`src/rtl/vtp_fail_log_fifo.sv`:
```
`timescale 1ns/1ps
// Purpose : in-order log of VTP read/write translation failures (VA, channel, sequence number),
//           with a saturating count of events lost to a full log.
// Latency : push-to-visible 1 cycle; show-ahead head; a pop removes the head at the clock edge.
// Backpress: none upstream; events arriving while the log is full are dropped and counted.
// Ports   : clk/reset (async, active-high); rd_/wr_fail_valid + _va event inputs; clear (sync flush);
//           log_rd_en pops the head; log_valid/log_va/log_is_wr/log_seq show the head;
//           log_count = occupancy; drop_cnt = saturating count of lost events.
module vtp_fail_log_fifo #(
  parameter int DEPTH     = 16,
  parameter int VA_WIDTH  = 64,
  parameter int CNT_WIDTH = 16
) (
  input  logic                     clk,
  input  logic                     reset,
  input  logic                     rd_fail_valid,
  input  logic [VA_WIDTH-1:0]      rd_fail_va,
  input  logic                     wr_fail_valid,
  input  logic [VA_WIDTH-1:0]      wr_fail_va,
  input  logic                     clear,
  input  logic                     log_rd_en,
  output logic                     log_valid,
  output logic [VA_WIDTH-1:0]      log_va,
  output logic                     log_is_wr,
  output logic [CNT_WIDTH-1:0]     log_seq,
  output logic [$clog2(DEPTH):0]   log_count,
  output logic [CNT_WIDTH-1:0]     drop_cnt
);

  localparam int AW  = $clog2(DEPTH);
  localparam int OW  = AW + 1;
  localparam int CW1 = CNT_WIDTH + 1;

  typedef struct packed {
    logic [VA_WIDTH-1:0]  va;
    logic                 is_wr;
    logic [CNT_WIDTH-1:0] seq;
  } entry_t;

  entry_t               mem_q [DEPTH];
  logic [AW-1:0]        wr_ptr_q, wr_ptr_d;
  logic [AW-1:0]        rd_ptr_q, rd_ptr_d;
  logic [OW-1:0]        occ_q, occ_d;
  logic [CNT_WIDTH-1:0] seq_q, seq_d;
  logic [CNT_WIDTH-1:0] drop_q, drop_d;

  logic                 pop_ok;
  logic                 rd_push, wr_push;
  logic [OW-1:0]        free_slots;
  logic [OW-1:0]        n_push;
  logic [CW1-1:0]       n_drop;
  logic [CW1-1:0]       drop_sum;
  logic [AW-1:0]        wr_slot;
  entry_t               rd_entry, wr_entry, head;

  always_comb begin
    pop_ok     = log_rd_en && (occ_q != '0) && !clear;
    // A same-cycle pop frees its slot for this cycle's pushes; cannot exceed DEPTH
    // because a pop implies at least one occupied slot.
    free_slots = OW'(DEPTH) - occ_q + OW'(pop_ok);
    rd_push    = !clear && rd_fail_valid && (free_slots != '0);
    // wr needs one slot beyond whatever rd consumed (rd valid but dropped means free is 0).
    wr_push    = !clear && wr_fail_valid && (free_slots > OW'(rd_fail_valid));
    n_push     = OW'(rd_push) + OW'(wr_push);
    n_drop     = clear ? '0 : (CW1'(rd_fail_valid & ~rd_push) + CW1'(wr_fail_valid & ~wr_push));
    drop_sum   = {1'b0, drop_q} + n_drop;
    wr_slot    = wr_ptr_q + AW'(rd_push);

    rd_entry.va    = rd_fail_va;
    rd_entry.is_wr = 1'b0;
    rd_entry.seq   = seq_q;
    wr_entry.va    = wr_fail_va;
    wr_entry.is_wr = 1'b1;
    // wr is numbered after rd whether or not rd was admitted.
    wr_entry.seq   = seq_q + CNT_WIDTH'(rd_fail_valid);

    if (clear) begin
      wr_ptr_d = '0;
      rd_ptr_d = '0;
      occ_d    = '0;
      seq_d    = '0;
      drop_d   = '0;
    end else begin
      wr_ptr_d = wr_ptr_q + AW'(n_push);
      rd_ptr_d = rd_ptr_q + AW'(pop_ok);
      occ_d    = occ_q + n_push - OW'(pop_ok);
      seq_d    = seq_q + CNT_WIDTH'(rd_fail_valid) + CNT_WIDTH'(wr_fail_valid);
      drop_d   = drop_sum[CW1-1] ? '1 : drop_sum[CNT_WIDTH-1:0];
    end
  end

  always_ff @(posedge clk or posedge reset) begin
    if (reset) begin
      wr_ptr_q <= '0;
      rd_ptr_q <= '0;
      occ_q    <= '0;
      seq_q    <= '0;
      drop_q   <= '0;
    end else begin
      wr_ptr_q <= wr_ptr_d;
      rd_ptr_q <= rd_ptr_d;
      occ_q    <= occ_d;
      seq_q    <= seq_d;
      drop_q   <= drop_d;
    end
  end

  // Storage needs no reset: outputs are gated by occupancy, so stale slots are never visible.
  always_ff @(posedge clk) begin
    if (rd_push) mem_q[wr_ptr_q] <= rd_entry;
    if (wr_push) mem_q[wr_slot]  <= wr_entry;
  end

  assign head      = mem_q[rd_ptr_q];
  assign log_valid = (occ_q != '0);
  assign log_va    = log_valid ? head.va    : '0;
  assign log_is_wr = log_valid ? head.is_wr : 1'b0;
  assign log_seq   = log_valid ? head.seq   : '0;
  assign log_count = occ_q;
  assign drop_cnt  = drop_q;

endmodule

```
`config.mk`:
```
export PLATFORM = asap7
export DESIGN_NAME = vtp_fail_log_fifo
export DESIGN_NICKNAME = d
export VERILOG_FILES = /design/src/rtl/vtp_fail_log_fifo.sv
export SDC_FILE = /design/constraint.sdc
export NUM_CORES = 2
export LEC_CHECK = 0
export BUFFER_PORTS_ARGS = -buffer_cell BUFx3_ASAP7_75t_R
export CORE_MARGIN = 1.5
export CORE_UTILIZATION = 30
export CORNER = TC
export CTS_CLUSTER_SIZE = 12
export DETAILED_ROUTE_END_ITERATION = 7
export SETUP_SLACK_MARGIN = 10.0
export SLEW_MARGIN = 10
export SYNTH_ARGS = -nofsm -noshare
export SYNTH_HDL_FRONTEND = slang
export SYNTH_SLANG_ARGS = --single-unit
```
`constraint.sdc`:
```
# times in ps, capacitances in fF
create_clock -name clk -period 1040 [get_ports clk]
set_input_delay 52 -clock clk [delete_from_list [all_inputs] [get_ports clk]]
set_output_delay 52 -clock clk [all_outputs]
set_load 0.5 [all_outputs]
```
Word level (Yosys, flattened, before mapping)

Memory sizes are Yosys's and may differ from the RTL's.
Index checks and enable logic that the tools add are counted.
Widths: inputs -> output; s select.

Bitwise logic cells: 4
$lt $le $gt $ge: 1
$mul: 0
Add/sub/neg operators: 12
Multiplexer cells: 14
Reductions and logical operators: 9
Shifts and indexed selects: 0
Equality and inequality tests: 0
Divide/modulo/power cells: 0

Operators by type and width:

| cell                | number |
|---|---|
| $mux 16             | 4 |
| $mux 64             | 1 |
| $and 1x17->17       | 2 |
| $not 1->17          | 2 |
| $add 16x1->16       | 2 |
| $add 16x17->17      | 1 |
| $add 17x17->17      | 1 |
| $mux 17             | 1 |
| $reduce_bool 5->1   | 2 |
| $add 4x1->4         | 2 |
| $mux 4              | 2 |
| $logic_and 1x1->1   | 6 |
| $add 5x1->5         | 1 |
| $add 5x2->5         | 1 |
| $gt 5x1->1          | 1 |
| $mux 1              | 5 |
| $mux 5              | 1 |
| $sub 5x1->5         | 1 |
| $sub 5x5->5 const A | 1 |
| $add 4x2->4         | 1 |
| $add 1x1->2         | 1 |
| $logic_not 1->1     | 1 |

Logic and storage cells: 46
Input bits: 134
Bits in registers: 45
RAM bits: 1296
Output and inout bits: 103
Latch bits: 0
Bits in read-only memories: 0
Memories kept: 1

Memory list:

| name  | words | bits a word | read ports | clocked after Yosys merged registers in | wr ports | RTL line | source |
|---|---|---|---|---|---|---|---|
| mem_q | 16    | 81          | 1          | 0                                       | 2        | 40       | `entry_t mem_q [DEPTH];` |

Longest topological paths before layout

Depth after elaboration: 13
Depth in mapped cells: 17
Mapped depth without buffers: 14

Least setup slack after synthesis

Ideal clock, no wire load.

Path type: register -> register
Start point: register occ_q[3] (netlist: log_count[3])
End point: register occ_q[3] (netlist: log_count[3])
Library setup time: 18.7 ps
Period minus slack after synthesis: 551.8 ps
Setup slack: 488.2 ps
Path buffers: 1
Arrival time: 533.1 ps
Required time: 1021.3 ps
Cell stages (with the launch flop): 16
Path through: DFFASRHQNx1 > AND5x1 > OR4x1 > BUFx6f > AND3x2 > AOI21x1 > AND3x1 > XNOR2x2 > XNOR2x2 > OR2x2 > FAx1 > INVx1 > FAx1 > XNOR2x2 > XNOR2x2 > AND2x2

Cells in the longest elaborated chain, start to end: 10
Elaborated cells between the ends (all ways): 13
Those cells by class: add/sub (5); order compare (1); mux (1); reduce/logical (6)

Ends and longest elaborated chain:

| item                                                                | RTL line | source |
|---|---|---|
| start, declared                                                     | 43       | `logic [OW-1:0] occ_q, occ_d;` |
| start signal, assigned                                              | 96       | `occ_q <= '0;` |
| start signal, assigned                                              | 102      | `occ_q <= occ_d;` |
| parallel branches: the longest is 8 deep, another holds $sub 5x5->5 | n/a      |  |
| $sub 5x1->5 (*)                                                     | 86       | `occ_d = occ_q + n_push - OW'(pop_ok);` |
| $mux 5 (*)                                                          | 77       | `if (clear) begin` |
| named net occ_d[3]                                                  | 43       |  |

Mark *: on every way through the listed nets, which the timed path passes.

Worst setup path in the final report

Start point: register rd_ptr_q[0]
End point: output port log_va[40]

Cells in the longest elaborated chain, start to end: 2

Ends and longest elaborated chain:

| item                   | RTL line | source |
|---|---|---|
| start, declared        | 42       | `logic [AW-1:0] rd_ptr_q, rd_ptr_d;` |
| start signal, assigned | 101      | `rd_ptr_q <= rd_ptr_d;` |
| $mem_v2 16x81          | n/a      |  |
| $mux 64                | 116      | `assign log_va = log_valid ? head.va : '0;` |
| end, declared          | 23       | `output logic [VA_WIDTH-1:0] log_va,` |

Every way passes these cells.

==> metrics.cfg <==
[detailed_routing]
via_count=86600
viasPerCell=9.98
drcViolationCount=0
m4_length_mm=6.12
first_iter_violations=3738
routed_wl_mm=36.0
routedLengthm2_mm=12.0
firstDrtPassIters=5
dr_wl_m3_mm=16.7
post_drt_wl_per_cell_um=4.15
antenna_left=0

[clock_tree]
cts_buffers=138
cts_resized=0
hold_buffers=574
cts_tree=done
clk_path_buf_depth=4
path_clk_slew_ps=12
clkSinkCount=1341
htree_levels=4
cts_setup_buffers=0
clock_latency_ps=121
clock-root-buffer=BUFx16f

[setup_path]
crit_arrival_ps=703
cp-end-kind=primary output
critPathRequiredTime_ps=988
slowest_stage=BUFx3
start_kind=register
crit_family=buffers and inverters
critical_path_class=register to primary output
max_stage_delay_ps=94
crit_fanout=99
crit_buf_inv=4
cp_cell_sequence=BUFx6f -> BUFx3 -> BUFx6f -> NAND2x1 -> OA211x2 -> OR3x1 -> OA211x2 -> OA21x2 -> BUFx3

[pwr]
power_density_mw_per_mm2=5370
peakVddDrop_mv=1.98
p_leak_nw=1040

[timing]
layout_min_cycle_time_ps=755
worst_pin_slew_ps=314
fin_tns_setup_ps=0
slew_viol_final=0
timing.slew.headroom_pct=1.98
hold_viol_final=0
grt_setup_unrepaired=false
fin_crit_sh_pct=72.6
finClkSkew_ps=11.3
fin_ws_ps=285
fmax_mhz=1320
setup_viol=0
hold_slack_ps=21.3

[placement]
place_area_sq_mm=0.00100
io_buffers=236
dp_cells=7939
place_ws_ps=311
dp_hpwl_mm=19.1
finalWeightedCongestion=0.588

[synthesis]
synthArstFlopShare_pct=3.36
synth_comb_area_leader=compound AO/OA/AOI/OAI gates
synth_cell_types=51
yosysSeqAreaShare_pct=38.8
syn_inst=7833
synthSimpleGateAreaFrac_pct=15.7
synth-seq-cells=1341
ys_warn_count=1
yosysTopAreaCell=DFFHQNx1
post_synth_xor_area_fraction_pct=0.664
synthAdderAreaFrac_pct=0.0860
yosysTopAreaCellShare_pct=37.2
synth_top_flop_cell=DFFHQNx1
synthTopCellsByArea=DFFHQNx1 (37%), AO221x1 (9.0%), OA211x2 (8.2%)
avgSynthCellArea_sq_um=0.130
synth-compound-area-share_pct=34.7
syn_area_sq_mm=0.00102

[global_route]
grt_max_degree=140
gr-total-overflow=0
grt_pass1_vias=73900
grt_use_total_pct=10.9
grt_pass1_wl_mm=49.6

[die]
coreArea_sq_mm=0.00338
start_util_pct=30.1
die_h_um=61.2
fp-row-count=215
dieArea_sq_mm=0.00375
dieWidth_um=61.2
num_io_pins=237

[final_layout]
antenna_cells=0
final_layout_size_suffix_gt1_share_pct=28.9
nets=8148
fin_area_sq_mm=0.00111
most-common-layout-cells=DFFHQNx1 (1296), AO21x1 (749), OA211x2 (717), INVx1 (691), NOR2x1 (641)
final_cells=8674
layout_commonest_cell=DFFHQNx1
area_delta_synth_final_pct=8.74

[run]
drv_cap=0

[min_path]
hp-class=primary input to register

[outcome]
status=complete, no violations

[layer usage]
layer	track usage [%]	vias up	share of wire (%)
M6	0.00326	10	0.061
M1	-	28800	-
M5	2.11	32	3.1
M7	0.0234	-	0.047
M4	4.14	960	17
M2	24.9	47300	33
M3	21.7	9521	47
[power breakdown]
group / switching (mW) / internal [mW] / total (mW)
clock network: 0.635 / 1.31 / 1.95
logic: 0.783 / 0.924 / 1.71
registers: 0.200 / 2.08 / 2.28
[worst register-to-register path: cells and delay by family (launching register included)]
kind	cells	stage delay, ps
buffers and inverters	3	271
AND/OR/NAND/NOR	4	234
flip-flops	1	134
AO/OA/AOI/OAI	2	96
[cell usage after synthesis, drive strengths merged, types with 2 or more instances]
cell	n
AOI211	6
AOI221	7
AO221	631
OR5	12
OAI22	22
DFFASRHQN	45
NOR2	642
OR2	29
AND3	55
NAND2	587
OA21	119
AND2	217
OR3	219
OA22	9
INV	698
OA211	717
XNOR2	41
MAJ	2
NAND3	6
AO211	3
AO21	752
AO22	3
AO222	70
AO31	8
AOI21	8
NOR3	5
AND4	12
BUF	936
OR4	14
OAI21	176
FA	3
AOI22	2
AND5	3
AO32	475
DFFHQN	1296
[stage by stage]
step	util [%]	power [mW]
2_1_floorplan	-	3.60
3_3_place_gp	29.6	3.92
3_5_place_dp	29.6	3.94
4_1_cts	32.7	5.93
5_1_grt	32.7	6.08
6_report	32.7	5.94
[flip-flops by register name, indices dropped and copies added (netlist names)]
| signal | flops |
|---|---|
| mem_q | 1296 |
| drop_cnt | 16 |
| seq_q | 16 |
| log_count | 5 |
| rd_ptr_q | 4 |
| wr_ptr_q | 4 |
[path summary, 6_finish.rpt]
path / startpoint / slack, ps / endpoint / cells past startpoint
max: rd_ptr_q[0]$_DFF_PP0_ / 285 / log_va[40] / 9
min reg2reg: mem_q[3][16]$_SDFFE_PP1P_ / 53 / mem_q[3][16]$_SDFFE_PP1P_ / 1
min: rd_fail_va[63] / 21 / mem_q[8][80]$_DFFE_PP_ / 4
max reg2reg: wr_ptr_q[1]$_DFF_PP0_ / 293 / mem_q[14][34]$_DFFE_PP_ / 9
min in group asynchronous: reset / 28 / drop_cnt[3]$_DFF_PP0_ / 7
max in group asynchronous: reset / 923 / drop_cnt[5]$_DFF_PP0_ / 8
[layout make-up]
| class | instances | area [sq um] |
|---|---|---|
| clock buffers | 150 | 60.3 |
| clock inverters | 6 | 1.01 |
| fillers | 14800 | 2270 |
| inverters | 698 | 30.7 |
| multi-input cells | 4857 | 520 |
| flip-flops and latches | 1341 | 395 |
| well taps | 647 | 18.9 |
| tie cells | 45 | 1.97 |
| repair buffers | 930 | 77.5 |
[logic make-up after synthesis]
logic type	Yosys count
AOI/OAI and AO/OA	3009
and+or+nand+nor	1801
buffers and inverters	1634
DFF	1341
xor gates and xnor gates	42
adders and majority gates	5
other	1
Power figures use the tool's default switching activity.
